==> config.mk <==
export PLATFORM = asap7
export DESIGN_NAME = morse_receiver
export DESIGN_NICKNAME = d
export VERILOG_FILES = /design/src/rtl/morse_receiver.sv
export SDC_FILE = /design/constraint.sdc
export NUM_CORES = 1
export LEC_CHECK = 0
export ABC_AREA = 1
export BUFFER_PORTS_ARGS = -buffer_cell BUFx4_ASAP7_75t_R
export CORE_ASPECT_RATIO = 1.2
export CORE_MARGIN = 1
export CORE_UTILIZATION = 65
export CORNER = TC
export CTS_CLUSTER_DIAMETER = 50
export DETAILED_ROUTE_END_ITERATION = 12
export PLACE_DENSITY_LB_ADDON = 0.12
export SYNTH_ARGS = -nofsm -noshare
export SYNTH_HDL_FRONTEND = slang
export SYNTH_SLANG_ARGS = --single-unit
==> constraint.sdc <==
# times in ps, capacitances in fF
create_clock -name clk -period 665 [get_ports clk]
set_input_delay 66.5 -clock clk [delete_from_list [all_inputs] [get_ports clk]]
set_output_delay 66.5 -clock clk [all_outputs]
set_load 5 [all_outputs]
==> src/rtl/morse_receiver.sv <==
// ---------------------------------------------------------------------------
// morse_receiver
// Decodes a keyed Morse line into characters of up to five elements.
// The line is synchronized and its mark and space lengths are timed in Morse
// units. Each character is then reported as a pattern of dots and dashes,
// and the end of a word is flagged separately.
//
// Parameters:
//   UNIT_CYCLES    clock cycles per Morse time unit (2..2^20)
// Ports:
//   clk            clock, rising edge
//   rst_n          asynchronous active-low reset
//   morse_code_in  raw key line (async), 1 = mark, 0 = space
//   symbol_valid   1-cycle pulse, qualifies symbol_pattern/symbol_length
//   symbol_pattern element bits, first element in bit 0 (0 = dot, 1 = dash)
//   symbol_length  number of elements, 1..5
//   word_gap       1-cycle pulse at end of word
//   symbol_error   1-cycle pulse when a character exceeds five elements
// ---------------------------------------------------------------------------
module morse_receiver #(
  parameter int unsigned UNIT_CYCLES = 50000
) (
  input  logic       clk,
  input  logic       rst_n,
  input  logic       morse_code_in,
  output logic       symbol_valid,
  output logic [4:0] symbol_pattern,
  output logic [2:0] symbol_length,
  output logic       word_gap,
  output logic       symbol_error
);

  localparam int PW = (UNIT_CYCLES > 1) ? $clog2(UNIT_CYCLES) : 1;
  localparam logic [PW-1:0] PRESC_MAX = PW'(UNIT_CYCLES - 1);

  typedef enum logic [1:0] {IDLE, MARK, GAP, CHAR_DONE} state_t;

  state_t          state_q, state_d;
  logic            sync1_q, line_q, line_prev_q;
  logic [PW-1:0]   presc_q, presc_d;
  logic [2:0]      unit_q, unit_d;
  logic [4:0]      shreg_q, shreg_d;
  logic [2:0]      cnt_q, cnt_d;
  logic            ovf_q, ovf_d;
  logic            valid_q, valid_d;
  logic            err_q, err_d;
  logic            word_q, word_d;
  logic [4:0]      pat_q, pat_d;
  logic [2:0]      len_q, len_d;

  logic            line_edge, line_rise, line_fall, is_dash;

  assign line_edge = line_q ^ line_prev_q;
  assign line_rise = line_q & ~line_prev_q;
  assign line_fall = ~line_q & line_prev_q;
  // A mark of two or more whole units is a dash; saturation at 7 keeps
  // arbitrarily long marks classified as dashes.
  assign is_dash   = (unit_q >= 3'd2);

  // Unit timer: any line edge restarts the measurement of the new interval.
  always_comb begin
    presc_d = presc_q;
    unit_d  = unit_q;
    if (line_edge) begin
      presc_d = '0;
      unit_d  = '0;
    end else if (presc_q == PRESC_MAX) begin
      presc_d = '0;
      if (unit_q != 3'd7) unit_d = unit_q + 3'd1;
    end else begin
      presc_d = presc_q + PW'(1);
    end
  end

  // Character FSM.
  always_comb begin
    state_d = state_q;
    shreg_d = shreg_q;
    cnt_d   = cnt_q;
    ovf_d   = ovf_q;
    valid_d = 1'b0;
    err_d   = 1'b0;
    word_d  = 1'b0;
    pat_d   = pat_q;
    len_d   = len_q;
    unique case (state_q)
      IDLE: begin
        if (line_rise) begin
          state_d = MARK;
          shreg_d = '0;
          cnt_d   = '0;
          ovf_d   = 1'b0;
        end
      end
      MARK: begin
        if (line_fall) begin
          state_d = GAP;
          if (cnt_q < 3'd5) begin
            shreg_d = shreg_q | (5'(is_dash) << cnt_q);
            cnt_d   = cnt_q + 3'd1;
          end else begin
            ovf_d = 1'b1;
          end
        end
      end
      GAP: begin
        if (unit_q >= 3'd2) begin
          // Inter-character space reached: report what was collected.
          if (ovf_q) begin
            err_d = 1'b1;
          end else begin
            valid_d = 1'b1;
            pat_d   = shreg_q;
            len_d   = cnt_q;
          end
          if (line_rise) begin
            state_d = MARK;
            shreg_d = '0;
            cnt_d   = '0;
            ovf_d   = 1'b0;
          end else begin
            state_d = CHAR_DONE;
          end
        end else if (line_rise) begin
          state_d = MARK;
        end
      end
      CHAR_DONE: begin
        if (line_rise) begin
          state_d = MARK;
          shreg_d = '0;
          cnt_d   = '0;
          ovf_d   = 1'b0;
        end else if (unit_q == 3'd5) begin
          word_d  = 1'b1;
          state_d = IDLE;
        end
      end
      default: state_d = IDLE;
    endcase
  end

  always_ff @(posedge clk or negedge rst_n) begin
    if (!rst_n) begin
      state_q     <= IDLE;
      sync1_q     <= 1'b0;
      line_q      <= 1'b0;
      line_prev_q <= 1'b0;
      presc_q     <= '0;
      unit_q      <= '0;
      shreg_q     <= '0;
      cnt_q       <= '0;
      ovf_q       <= 1'b0;
      valid_q     <= 1'b0;
      err_q       <= 1'b0;
      word_q      <= 1'b0;
      pat_q       <= '0;
      len_q       <= '0;
    end else begin
      state_q     <= state_d;
      sync1_q     <= morse_code_in;
      line_q      <= sync1_q;
      line_prev_q <= line_q;
      presc_q     <= presc_d;
      unit_q      <= unit_d;
      shreg_q     <= shreg_d;
      cnt_q       <= cnt_d;
      ovf_q       <= ovf_d;
      valid_q     <= valid_d;
      err_q       <= err_d;
      word_q      <= word_d;
      pat_q       <= pat_d;
      len_q       <= len_d;
    end
  end

  assign symbol_valid   = valid_q;
  assign symbol_error   = err_q;
  assign word_gap       = word_q;
  assign symbol_pattern = pat_q;
  assign symbol_length  = len_q;

endmodule

== After elaboration in Yosys (flattened, before gate mapping) ==
Cells that the tools add are included.

* Muxes and demuxes: 36
* Add/sub/neg operators: 3
* $lt $le $gt $ge: 2
* Shift operators: 1
* Eq/ne operators: 11
* Reduce and logical (&&, ||, !) cells: 9
* Bitwise gates (word level): 7

{| class="wikitable"
|+ Operators by type and width
! operator !! number
|-
| 2-to-1 mux 16 bit || 2
|-
| 2-to-1 mux 3 bit || 7
|-
| 2-to-1 mux 5 bit || 4
|-
| adder 16 x 1 -> 16 bit, second input constant || 1
|-
| equality test 16 bit, second input constant || 1
|-
| case mux 5 bit (3 select lines) || 1
|-
| 2-to-1 mux 1 bit || 13
|-
| 2-to-1 mux 2 bit || 6
|-
| case mux 3 bit (3 select lines) || 1
|-
| AND reduction 3 bit || 3
|-
| inequality test 2 bit, second input constant || 4
|-
| case mux 2 bit (4 select lines) || 1
|-
| adder 3 x 1 -> 3 bit, second input constant || 2
|-
| inequality test 3 bit, second input constant || 2
|-
| OR 5 bit || 1
|-
| left shift 1 x 3 -> 5 bit || 1
|-
| equality test 2 bit, second input constant || 2
|-
| AND reduction 2 bit || 2
|-
| nonzero test 2 bit || 2
|-
| equality test 3 bit, second input constant || 1
|-
| greater-or-equal comparator 3 x 2 -> 1 bit, second input constant || 1
|-
| less-than comparator 3 bit, second input constant || 1
|-
| NOT 1 bit || 3
|-
| case mux 1 bit (3 select lines) || 1
|-
| 5 further kinds || 6
|}

* Output and inout port bits: 11
* Bits in registers: 44

== Logic depth before layout (Yosys ltp) ==
Gate-level depths: netlist of run 1.

* Depth in word-level cells: 6
* Gate-level depth with buffers: 8
* Mapped depth without buffers: 8

== Worst setup path after synthesis of run 1 ==
OpenSTA, ideal clock, no wires.

* Path type: register -> register
* Start: register presc_q[0]
* End: register presc_q[13]
* Cell stages (with the launch flop): 8
* Buffers on the path: 0
* Period minus slack after synthesis: 260.1 ps
* Arrival time: 241.4 ps
* Path slack: 404.9 ps
* Cell sequence: DFFASRHQNx1 -> NOR2x2 -> NAND2x1 -> NOR2x1 -> NAND2x1 -> NOR2x1 -> NOR2x1 -> AND2x2

* Longest elaborated chain between the ends: 3

{| class="wikitable"
|+ RTL lines
! item !! line !! source
|-
| from (decl) || 40 || <nowiki>logic [PW-1:0] presc_q, presc_d;</nowiki>
|-
| from (signal assigned) || 164 || <nowiki>presc_q <= presc_d;</nowiki>
|-
| adder 16 x 1 -> 16 bit / equality test 16 bit (equally long branches) || 71, 67 ||
|-
| 2-to-1 mux 16 bit * || 67 || <nowiki>end else if (presc_q == PRESC_MAX) begin</nowiki>
|-
| 2-to-1 mux 16 bit * || 64 || <nowiki>if (line_edge) begin</nowiki>
|-
| named net presc_d[13] || 40 ||
|}

Mark *: on every way through the listed nets, which the timed path passes. The rest lies on a longest branch.
A chain may end at the register's enable or synchronous reset.

== Worst setup path after layout of run 1 ==
* Start: register state_q[0]
* End: register shreg_q[4]

* Longest elaborated chain between the ends: 3

{| class="wikitable"
|+ RTL lines
! item !! line !! source
|-
| from (decl) || 38 || <nowiki>state_t state_q, state_d;</nowiki>
|-
| from (signal assigned) || 160 || <nowiki>state_q <= state_d;</nowiki>
|-
| equality test 2 bit, or another cell as far along || 86 || <nowiki>unique case (state_q)</nowiki>
|-
| OR reduction 2 bit (no source line) / inequality test 2 bit (equally long branches) || n/a ||
|-
| case mux 5 bit (3 select lines) / AND reduction 3 bit (equally long branches) || n/a ||
|-
| to (signal assigned) || 166 || <nowiki>shreg_q <= shreg_d;</nowiki>
|-
| to (decl) || 42 || <nowiki>logic [4:0] shreg_q, shreg_d;</nowiki>
|}

Several ways; a longest one is shown, not always the timed one.

==> insert_results.sql, run 1 <==
INSERT INTO impl_metrics (metric_group, metric, value, unit) VALUES
('synth', 'syn_area_per_cell', '0.136', 'sq um'),
('setup_path', 'critical_path.reg2reg.endpoint', 'shreg_q[4]', ''),
('synth', 'synth-async-reset-ratio', '100', '%'),
('synth', 'sequential_to_total_area_share_from_yosys_stat', '45.4', '%'),
('power_and_ir_drop', 'power_leakage', '0.0275', 'uW'),
('detailed_routing', 'detailedRoute.firstIterationViolations', '45', ''),
('clocking', 'cts_hold_buf', '0', ''),
('setup_path', 'reg2reg_depth', '6', ''),
('setup_path', 'cp_slowest_cell', 'DFFASRHQNx1', ''),
('detailed_routing', 'route.detailed.vias_per_inst', '5.84', ''),
('global_routing', 'maximum_number_of_pins_on_one_net_before_global_route_repair', '45', ''),
('floorplanning', 'rows', '30', ''),
('detailed_routing', 'm3WireLength', '303', 'um'),
('detailed_routing', 'totalWireLength', '550', 'um'),
('power_and_ir_drop', 'sw_frac_of_total', '46.8', '%'),
('setup_path', 'timing.critical_path.slowest_cell_delay', '80', 'ps'),
('setup_path', 'cp_num_cells', '6', ''),
('clocking', 'worst_setup_hold_path_clk_slew', '40', 'ps'),
('worst_hold_path', 'hold_depth', '1', ''),
('clocking', 'cts_max_level', '2', ''),
('timing', 'timing.final.crit_share', '46.3', '%'),
('floorplanning', 'boundaryPins', '14', ''),
('placement', 'dp_hpwl', '431', 'um'),
('cells_and_area', 'area_delta_synth_final', '14.0', '%'),
('timing', 'final.setup_skew', '6.43', 'ps'),
('setup_path', 'cp_cell_sequence', 'NOR2x2, AND2x2, NOR2x1, INVx1, OR2x2, OAI21x1', ''),
('setup_path', 'setup.worst_path.class', 'flip-flop to flip-flop', ''),
('run_status', 'result_of_the_run', 'completed', ''),
('clocking', 'tritoncts_num_sinks', '44', ''),
('floorplanning', 'chipHeight', '10.2', 'um'),
('detailed_routing', 'route.top_layer_used', 'M5', ''),
('setup_path', 'timing.reg2reg.setup_slack', '357', 'ps'),
('clocking', 'worstSkewPairLatency', '56', 'ps'),
('synth', 'yosys.area.top_type', 'DFFASRHQNx1', ''),
('power_and_ir_drop', 'internal', '121', 'uW'),
('power_and_ir_drop', 'seq_power_share', '38.2', '%'),
('timing', 'max-slew-margin-rel', '65.0', '%'),
('synth', 'synth-seq-cells', '44', ''),
('floorplanning', 'initial_utilization', '66.6', '%'),
('global_routing', 'grt.total_usage', '8.18', '%'),
('cells_and_area', 'fill_cells', '277', ''),
('floorplanning', 'core-area', '55.1', 'sq um'),
('setup_path', 'worstPathBufferInverterCount', '1', ''),
('clocking', 'ctsLongestPathBuffers', '2', ''),
('worst_hold_path', 'hold_path_startpoint', 'morse_code_in', ''),
('detailed_routing', 'drc_errors', '0', ''),
('worst_hold_path', 'min_path_type', 'input port to flip-flop', ''),
('detailed_routing', 'postRouteAntennaNets', '0', ''),
('timing', 'post-route-min-period', '308', 'ps'),
('timing', 'slew_viol_final', '0', ''),
('detailed_routing', 'wirelength_m2', '200', 'um'),
('synth', 'synth-compound-area-share', '15.8', '%'),
('cells_and_area', 'post-route-util', '76.0', '%'),
('synth', 'post-synth-top-area-fraction', '45.4', '%'),
('setup_path', 'arrival', '343', 'ps'),
('detailed_routing', 'detail_route.wl_per_cell', '1.42', 'um'),
('synth', 'combinational_family_with_the_most_area_after_synthesis', 'simple AND/OR/NAND/NOR gates', ''),
('setup_path', 'worst_ep_required_time', '700', 'ps'),
('synth', 'area_share_of_xor_xnor_cells_in_the_synthesized_design', '1.31', '%'),
('synth', 'ys.flop_type', 'DFFASRHQNx1', ''),
('power_and_ir_drop', 'pwr-share-clk', '17.7', '%'),
('synth', 'post_synthesis_cells', '269', ''),
('power_and_ir_drop', 'peakVddDrop', '0.00121', 'V'),
('floorplanning', 'fp.dieArea', '90.7', 'sq um'),
('timing', 'timing.final.setup_violations', '0', ''),
('synth', 'netlist_area', '36.7', 'sq um'),
('timing', 'grt_setup_unrepaired', 'false', ''),
('clocking', 'postCtsResizedCells', '0', ''),
('worst_hold_path', 'min_to', 'sync1_q', ''),
('setup_path', 'endpoint_kind', 'flip-flop', ''),
('global_routing', 'globalRoute.totalOverflow', '0', '');
==> routing by layer <==
| metal | up-vias | GRT usage, % |
|---|---|---|
| M1 | 910 | - |
| M2 | 1253 | 17.2 |
| M3 | 87 | 18.3 |
| M4 | 17 | 1.70 |
| M5 | 0 | 2.38 |
| M6 | 0 | 0 |
| M7 | - | 0 |
==> registers in the layout, summed over array words and instances, names as in the netlist, 2 cells and up <==
name	flops
unit_q	3
presc_q	16
state_q	2
symbol_pattern	5
shreg_q	5
cnt_q	3
symbol_length	3
==> cells in the final DEF, fill, tap and decap left out <==
master       netlist  layout
BUFx8              0       1
OR2x2              1       1
NAND3x1            7       7
AND3x1            11      11
XOR2x2             3       3
INVx1             45      45
NOR3x1             1       1
AO32x1             1       1
NAND2x1           28      28
AO21x1            18      18
DFFASRHQNx1       44      44
INVx2              3       3
OA21x2             3       3
INVx4              1       1
AOI211x1           1       1
AOI21x1            6       6
AND2x2             8       8
INVx3              1       2
BUFx2              0       5
NOR2x1            39      39
BUFx4              0      13
AND2x4             1       1
AND4x1             3       3
TIEHIx1            1      44
NAND2x2            4       4
INVx5              0       1
NOR2x2             3       3
OR3x1              6       6
OAI21x1           25      25
==> cells by family after synthesis <==
family / count (synthesis)
compound gates: 54
xor+xnor: 3
buf+inv: 55
flops: 44
other cells: 1
simple gates: 112
==> how the worst max path moves through the flow <==
stage                          start          end  slack (ps)
after floorplan           presc_q[0]  presc_q[13]         405
after global placement    state_q[0]   shreg_q[4]         366
after detailed placement  state_q[0]   shreg_q[0]         360
after CTS                 state_q[0]   shreg_q[4]         358
after global routing      state_q[0]   shreg_q[4]         344
final                     state_q[0]   shreg_q[4]         357
==> worst register-to-register path: stages, from the launching register on <==
cell and delay (ps):
DFFASRHQNx1 80, NOR2x2 40, AND2x2 37, NOR2x1 14, INVx1 45, OR2x2 54
OAI21x1 18
==> power groups by stage <==
stage          logic (uW)  clock network, uW  registers, uW
6_report              100               40.3           86.6
3_5_place_dp          100                  0           88.8
3_3_place_gp         99.1                  0           88.6
5_1_grt               105               43.0           87.5
4_1_cts               100               41.1           86.7
2_1_floorplan        94.4                  0           83.4
==> metrics by stage <==
stage | worst slack, ps | power (uW) | std cells | instance area, sq um | hold slack [ps]
2_1_floorplan | 405 | 178 | 312 | 38.6 | 45.3
3_3_place_gp | 366 | 188 | 380 | 41.1 | 49.9
3_5_place_dp | 360 | 189 | 380 | 41.1 | 50.7
4_1_cts | 358 | 228 | 388 | 41.9 | 10.1
5_1_grt | 344 | 236 | 388 | 41.9 | 6.43
6_report | 357 | 227 | 388 | 41.9 | 11.8
==> cell type report <==
class	count	area, sq um	area share (%)
multi-input combinational	169	17.2	41.0
sequential	44	16.7	39.8
inverter	50	2.30	5.50
tie	44	1.92	4.60
tap	60	1.75	4.18
timing repair buffer	13	1.33	3.17
clock buffer	6	0.539	1.29
clock inverter	2	0.175	0.418
(Power assumes the default switching activity.)
==> inputs of run 2 (changes only) <==
--- a/config.mk
+++ b/config.mk
@@ -5,11 +5,11 @@
 export SDC_FILE = /design/constraint.sdc
 export NUM_CORES = 1
 export LEC_CHECK = 0
-export ABC_AREA = 1
+export ABC_AREA = 0
 export BUFFER_PORTS_ARGS = -buffer_cell BUFx4_ASAP7_75t_R
 export CORE_ASPECT_RATIO = 1.2
 export CORE_MARGIN = 1
-export CORE_UTILIZATION = 65
+export CORE_UTILIZATION = 55
 export CORNER = TC
 export CTS_CLUSTER_DIAMETER = 50
 export DETAILED_ROUTE_END_ITERATION = 12
==> constraint.sdc (replaced) <==
# times in ps, capacitances in fF
create_clock -name clk -period 269 [get_ports clk]
set_input_delay 26.9 -clock clk [delete_from_list [all_inputs] [get_ports clk]]
set_output_delay 26.9 -clock clk [all_outputs]
set_load 5 [all_outputs]
==> run 2 against run 1 <==
Compared with the run above: via count down 2.4%; critical path depth down 1; design area down 3.2%; worst setup slack worse by 350 ps; critical path type unchanged.
==> insert_results.sql, run 2 <==
INSERT INTO impl_metrics (metric_group, metric, value, unit) VALUES
('run_status', 'result_of_the_run', 'completed', ''),
('synth', 'post-synth-top-area-fraction', '49.7', '%'),
('detailed_routing', 'detailedRoute.firstIterationViolations', '35', ''),
('timing', 'slew_viol_final', '0', ''),
('timing', 'post-route-min-period', '261', 'ps'),
('cells_and_area', 'antenna-diode-count', '0', ''),
('clocking', 'worstSkewPairLatency', '55', 'ps'),
('clocking', 'tritoncts_num_sinks', '44', ''),
('synth', 'syn_area_per_cell', '0.150', 'sq um'),
('timing', 'timing.final.setup_violations', '0', ''),
('setup_path', 'endpoint_kind', 'flip-flop', ''),
('synth', 'synth-seq-cells', '44', ''),
('clocking', 'cts_max_level', '2', ''),
('power_and_ir_drop', 'sw_frac_of_total', '35.0', '%'),
('setup_path', 'arrival', '296', 'ps'),
('power_and_ir_drop', 'power_leakage', '0.0297', 'uW'),
('floorplanning', 'core-area', '59.2', 'sq um'),
('power_and_ir_drop', 'seq_power_share', '39.0', '%'),
('synth', 'synth-async-reset-ratio', '100', '%'),
('clocking', 'ctsLongestPathBuffers', '2', ''),
('clocking', 'tritoncts_clock_tree', 'built', ''),
('setup_path', 'timing.critical_path.slowest_cell_delay', '69', 'ps'),
('floorplanning', 'rows', '31', ''),
('global_routing', 'maximum_number_of_pins_on_one_net_before_global_route_repair', '36', ''),
('global_routing', 'grt.total_usage', '6.99', '%'),
('clocking', 'worst_setup_hold_path_clk_slew', '39', 'ps'),
('power_and_ir_drop', 'power.density', '9670', 'nW/um^2'),
('floorplanning', 'die_x', '9.13', 'um'),
('synth', 'post_synthesis_cells', '223', ''),
('timing', 'final-hold-violation-count', '0', ''),
('detailed_routing', 'vias', '2213', ''),
('floorplanning', 'fp.dieArea', '96.3', 'sq um'),
('setup_path', 'reg2reg_depth', '5', ''),
('global_routing', 'grt_first_pass_wirelength', '896', 'um'),
('timing', 'worst-slew-pin-transition', '83.6', 'ps'),
('power_and_ir_drop', 'peakVddDrop', '0.00353', 'V'),
('cells_and_area', 'layout.cells.most_common_list', 'DFFASRHQNx1, TIEHIx1, INVx1', ''),
('worst_hold_path', 'min_path_type', 'input port to flip-flop', ''),
('global_routing', 'use_m2', '15.6', '%'),
('power_and_ir_drop', 'combinationalPowerShare', '29.8', '%'),
('setup_path', 'cp_cell_sequence', 'OR4x1, BUFx3, OR4x2, NAND2x1, AND3x1', ''),
('cells_and_area', 'layout-drive-gt1-share', '30.2', '%'),
('cells_and_area', 'design.final.nets', '300', ''),
('synth', 'sequential_to_total_area_share_from_yosys_stat', '49.7', '%'),
('clocking', 'cts_made_buffers', '5', ''),
('global_routing', 'grt-busiest-layer', 'M2', ''),
('setup_path', 'setup.worst_path.class', 'flip-flop to flip-flop', ''),
('floorplanning', 'initial_utilization', '56.6', '%'),
('setup_path', 'cp_slowest_cell', 'DFFASRHQNx1', ''),
('placement', 'dp_hpwl', '381', 'um'),
('detailed_routing', 'totalWireLength', '518', 'um'),
('setup_path', 'worstPathBufferInverterCount', '1', ''),
('timing', 'totalNegativeSetupSlack', '0', 'ps'),
('synth', 'synth-warning-count', '1', ''),
('cells_and_area', 'largest_register_ff_count', '16', ''),
('timing', 'max_clock_freq', '3840', 'MHz'),
('detailed_routing', 'detail_route.wl_per_cell', '1.44', 'um'),
('timing', 'max-slew-margin-rel', '73.9', '%'),
('cells_and_area', 'register_ranked_first_by_flip_flop_count', 'presc_q', ''),
('timing', 'post-route-worst-setup-slack', '8.47', 'ps'),
('clocking', 'postCtsResizedCells', '0', ''),
('timing', 'grt_setup_unrepaired', 'false', ''),
('synth', 'ys.flop_type', 'DFFASRHQNx1', ''),
('floorplanning', 'boundaryPins', '14', ''),
('power_and_ir_drop', 'switching_power', '137', 'uW'),
('floorplanning', 'chipHeight', '10.6', 'um'),
('synth', 'post_synth_most_frequent_cells', 'DFFASRHQNx1, INVx1, NAND2x1, AND3x1', ''),
('setup_path', 'crit_fanout', '7', ''),
('global_routing', 'via_count_of_the_first_global_routing_pass', '2066', ''),
('global_routing', 'grt_use_m3', '14.8', '%'),
('detailed_routing', 'postRouteAntennaNets', '0', ''),
('synth', 'yosys-top-cells-area', 'DFFASRHQNx1, NAND2x1, INVx1', ''),
('detailed_routing', 'route.detailed.vias_per_inst', '6.15', ''),
('worst_hold_path', 'hold_depth', '3', ''),
('setup_path', 'cp_num_cells', '5', ''),
('timing', 'timing.final.crit_share', '96.9', '%'),
('clocking', 'clockRootBuffer', 'BUFx2', ''),
('synth', 'synth.lib_cells_used.distinct', '35', ''),
('run', 'cap_violations', '0', ''),
('placement', 'place.port_buffers', '13', ''),
('placement', 'globalplace.congestion', '0.534', ''),
('setup_path', 'start_kind', 'flip-flop', ''),
('cells_and_area', 'area_delta_synth_final', '20.8', '%'),
('timing', 'final.setup_skew', '6.65', 'ps'),
('setup_path', 'timing.critical_path.max_delay_family', 'simple AND/OR/NAND/NOR gates', ''),
('synth', 'post-synth-top-count-cell', 'DFFASRHQNx1', ''),
('synth', 'yosys.area.top_type', 'DFFASRHQNx1', ''),
('power_and_ir_drop', 'internal', '255', 'uW'),
('power_and_ir_drop', 'pwr-share-clk', '31.1', '%'),
('placement', 'dp_worst_setup_slack', '16.5', 'ps'),
('global_routing', 'grtUsagem4', '1.70', '%'),
('global_routing', 'globalRoute.totalOverflow', '0', ''),
('synth', 'netlist_area', '33.5', 'sq um'),
('detailed_routing', 'drc_errors', '0', ''),
('setup_path', 'worst_ep_required_time', '305', 'ps'),
('detailed_routing', 'dr.pass1.iters', '4', '');
==> run 2: cell types whose count changed in the layout (fill, tap and decap cells not counted), sizes merged, moves of 4 or more <==
| cell | previous run | this run |
|---|---|---|
| NAND2 | 32 | 18 |
| AO21 | 18 | 1 |
| NAND3 | 7 | 1 |
| INV | 52 | 33 |
| AO32 | 1 | 5 |
| BUF | 19 | 49 |
| AND3 | 11 | 15 |
| AND2 | 9 | 4 |
| OA31 | 0 | 6 |
| OA21 | 3 | 13 |
| OAI21 | 25 | 8 |
| AND4 | 3 | 10 |
| OR4 | 0 | 13 |
| NOR2 | 42 | 3 |
==> run 2: final timing paths <==
kind,from,endpoint,slack (ps)
min in group asynchronous,rst_n,line_q,10
worst min-delay path,morse_code_in,sync1_q,6
worst max-delay path,presc_q[3],presc_q[7],8
max in group asynchronous,rst_n,cnt_q[0],185
worst min register to register,sync1_q,line_q,46
worst max register to register,presc_q[3],presc_q[7],8
==> run 2: logic make-up after synthesis <==
group	after synthesis	share of synthesized area (%)
flip-flops	44	49.7
other	1	0.130
XOR/XNOR	4	1.91
AO/OA/AOI/OAI	43	16.6
AND/OR/NAND/NOR	80	22.8
adder cells (fa/ha/maj)	1	0.391
buffers and inverters	50	8.39
==> run 2: area by class of cell <==
type / instances / area, sq um
fill: 313 / 18.7
clock buffer: 8 / 0.948
tie: 44 / 1.92
multi-input combinational: 128 / 14.0
tap: 62 / 1.81
inverter: 33 / 1.46
sequential: 44 / 16.7
timing repair buffer: 41 / 3.70
==> run 2: worst min-delay path, stage by stage <==
cell and delay, ps:
BUFx2 15, BUFx4 24, BUFx2 18
==> run 2: power groups by stage <==
stage	logic (uW)	clock network, uW	registers [uW]
after floorplan	101	0	151
after global placement	114	0	157
after detailed placement	115	0	158
after CTS	116	124	153
after global routing	123	129	154
final	117	122	153
==> run 2: metrics by stage <==
step           std cells  hold WS [ps]  total power, uW  util (%)  cell area (sq um)
6_report             360          6.27              392      68.4               40.5
5_1_grt              360          2.27              406      68.4               40.5
4_1_cts              360          4.96              393      68.4               40.5
3_5_place_dp         347          39.7              272      66.2               39.2
3_3_place_gp         347          39.5              271      66.2               39.2
2_1_floorplan        266          5.74              252         -               35.4
==> run 2: timing repair <==
| item | in CTS | in global routing |
|---|---|---|
| setup buffers | 0 | 0 |
| hold buffers | 5 | 0 |
| endpoints found under the hold margin | 45 | 0 |
==> run 2: metal layers <==
layer	part of all wire, %	wire length, um	vias to the layer above
M7	0	0	-
M6	0	0	0
M5	2.1	11	0
M4	5.8	30	9
M3	52	270	94
M2	40	206	1240
M1	-	-	870
==> inputs of run 3 (changes only) <==
--- a/config.mk
+++ b/config.mk
@@ -9,7 +9,7 @@
 export BUFFER_PORTS_ARGS = -buffer_cell BUFx4_ASAP7_75t_R
 export CORE_ASPECT_RATIO = 1.2
 export CORE_MARGIN = 1
-export CORE_UTILIZATION = 55
+export CORE_UTILIZATION = 65
 export CORNER = TC
 export CTS_CLUSTER_DIAMETER = 50
 export DETAILED_ROUTE_END_ITERATION = 12
==> constraint.sdc (replaced) <==
# times in ps, capacitances in fF
create_clock -name clk -period 327 [get_ports clk]
set_input_delay 32.7 -clock clk [delete_from_list [all_inputs] [get_ports clk]]
set_output_delay 32.7 -clock clk [all_outputs]
set_load 5 [all_outputs]
==> run 3 against run 2 <==
Compared with the run above: critical path type unchanged; register-to-register slack gained 37 ps; routed wire length shrank 4.2%; utilization grew 9.9 points; first-iteration DRC count shrank 17%.
==> insert_results.sql, run 3 (synthesized netlist as in run 2, its figures left out) <==
INSERT INTO impl_metrics (metric_group, metric, value, unit) VALUES
('floorplanning', 'fp.dieArea', '84.4', 'sq um'),
('clocking', 'clockRootBuffer', 'BUFx2', ''),
('timing', 'timing.hold.ws', '5.82', 'ps'),
('setup_path', 'crit_fanout', '7', ''),
('clocking', 'cts_max_level', '2', ''),
('clocking', 'cts_hold_buf', '3', ''),
('timing', 'worst-slew-pin-transition', '103', 'ps'),
('timing', 'timing.final.crit_share', '86.0', '%'),
('placement', 'dp_cells', '320', ''),
('setup_path', 'arrival', '319', 'ps'),
('cells_and_area', 'design.final.nets', '277', ''),
('cells_and_area', 'layout.cells.most_common_list', 'DFFASRHQNx1, TIEHIx1, INVx1', ''),
('setup_path', 'timing.critical_path.slowest_cell_delay', '83', 'ps'),
('setup_path', 'setup.worst_path.class', 'flip-flop to flip-flop', ''),
('timing', 'totalNegativeSetupSlack', '0', 'ps'),
('setup_path', 'start_kind', 'flip-flop', ''),
('global_routing', 'grt_first_pass_wirelength', '814', 'um'),
('clocking', 'worstSkewPairLatency', '55', 'ps'),
('detailed_routing', 'detailedRoute.firstIterationViolations', '29', ''),
('global_routing', 'grt-busiest-layer', 'M3', ''),
('placement', 'dp_hpwl', '354', 'um'),
('power_and_ir_drop', 'peakVddDrop', '0.00322', 'V'),
('cells_and_area', 'fill_cells', '232', ''),
('worst_hold_path', 'min_path_type', 'input port to asynchronous set/reset pin', ''),
('placement', 'dp_worst_setup_slack', '52.4', 'ps'),
('timing', 'timing.final.setup_violations', '0', ''),
('global_routing', 'grtUsagem4', '1.66', '%'),
('floorplanning', 'chipHeight', '9.87', 'um'),
('global_routing', 'via_count_of_the_first_global_routing_pass', '1899', ''),
('floorplanning', 'initial_utilization', '68.5', '%'),
('clocking', 'tritoncts_clock_tree', 'built', ''),
('setup_path', 'cp_cell_sequence', 'OR4x1, BUFx3, OR4x2, NAND2x1, AND3x1', ''),
('run_status', 'result_of_the_run', 'completed', ''),
('detailed_routing', 'detail_route.wl_per_cell', '1.50', 'um'),
('clocking', 'cts_made_buffers', '5', ''),
('placement', 'globalplace.congestion', '0.529', ''),
('clocking', 'postCtsResizedCells', '0', ''),
('detailed_routing', 'vias', '2148', ''),
('setup_path', 'worst_ep_required_time', '365', 'ps'),
('detailed_routing', 'totalWireLength', '496', 'um'),
('timing', 'max-slew-margin-rel', '67.9', '%'),
('power_and_ir_drop', 'power_leakage', '0.0261', 'uW'),
('cells_and_area', 'antenna-diode-count', '0', ''),
('detailed_routing', 'drc_errors', '0', ''),
('timing', 'slew_viol_final', '0', ''),
('global_routing', 'grt.total_usage', '7.32', '%'),
('timing', 'post-route-worst-setup-slack', '45.8', 'ps'),
('global_routing', 'use_m2', '14.4', '%'),
('timing', 'final.setup_skew', '5.77', 'ps'),
('cells_and_area', 'layout_cells_excl_fill', '331', ''),
('cells_and_area', 'largest_register_ff_count', '16', ''),
('clocking', 'tritoncts_num_sinks', '44', ''),
('cells_and_area', 'area_delta_synth_final', '14.4', '%'),
('global_routing', 'globalRoute.totalOverflow', '0', ''),
('timing', 'grt_setup_unrepaired', 'false', ''),
('global_routing', 'grt_use_m3', '16.9', '%'),
('clocking', 'worst_setup_hold_path_clk_slew', '38', 'ps'),
('global_routing', 'maximum_number_of_pins_on_one_net_before_global_route_repair', '45', ''),
('detailed_routing', 'dr.pass1.iters', '3', ''),
('floorplanning', 'boundaryPins', '14', ''),
('cells_and_area', 'layout-drive-gt1-share', '24.4', '%'),
('clocking', 'cts_setup_buffers', '0', ''),
('floorplanning', 'die_x', '8.56', 'um'),
('cells_and_area', 'register_ranked_first_by_flip_flop_count', 'presc_q', ''),
('timing', 'max_clock_freq', '3560', 'MHz'),
('setup_path', 'endpoint_kind', 'flip-flop', ''),
('clocking', 'ctsLongestPathBuffers', '2', ''),
('setup_path', 'cp_slowest_cell', 'DFFASRHQNx1', ''),
('detailed_routing', 'postRouteAntennaNets', '0', ''),
('cells_and_area', 'post-route-util', '78.3', '%'),
('floorplanning', 'rows', '28', ''),
('detailed_routing', 'route.detailed.vias_per_inst', '6.49', ''),
('run', 'cap_violations', '0', ''),
('timing', 'final-hold-violation-count', '0', ''),
('floorplanning', 'core-area', '49.0', 'sq um'),
('placement', 'place.port_buffers', '13', ''),
('timing', 'post-route-min-period', '281', 'ps'),
('power_and_ir_drop', 'power.density', '8070', 'nW/um^2');
-- run 3: worst paths after layout --
check	start	to	slack [ps]	cells past startpoint
setup / recovery	presc_q[0]	presc_q[7]	46	5
hold / removal	rst_n	presc_q[7]	6	2
setup reg to reg	presc_q[0]	presc_q[7]	46	5
hold reg to reg	sync1_q	line_q	45	1
max in group asynchronous	rst_n	shreg_q[3]	288	2
min in group clk	morse_code_in	sync1_q	16	3
-- run 3: cell type report --
| class | count | area [sq um] | area share [%] |
|---|---|---|---|
| inverters | 33 | 1.46 | 3.80 |
| repair buffers | 18 | 1.72 | 4.48 |
| tie cells | 44 | 1.92 | 5.02 |
| clock buffers | 8 | 0.948 | 2.47 |
| multi-input cells | 128 | 14.0 | 36.5 |
| well taps | 56 | 1.63 | 4.26 |
| flip-flops and latches | 44 | 16.7 | 43.5 |
-- run 3: power breakdown --
group | internal, uW | switching (uW) | total (uW)
clock | 51.3 | 49.2 | 101
combinational | 33.5 | 36.1 | 69.7
sequential | 114 | 25.0 | 139
total | 199 | 110 | 310
-- run 3: critical path, delay by kind of cell, from the launching register on --
family                 cells  cell delay, ps
and+or+nand+nor            4             148
DFF                        1              83
buffers and inverters      1              34
-- run 3: metal layers --
metal  vias up  wire length [um]
M7           -                 0
M6           0                 0
M5           0                13
M4          19                29
M3         101               284
M2        1204               169
M1         824                 -
-- run 3: stage by stage --
stage	cell area (sq um)	total power, uW
final	38.4	310
after global routing	38.4	318
after CTS	38.4	309
after detailed placement	37.2	211
after global placement	37.2	211
after floorplan	35.4	207
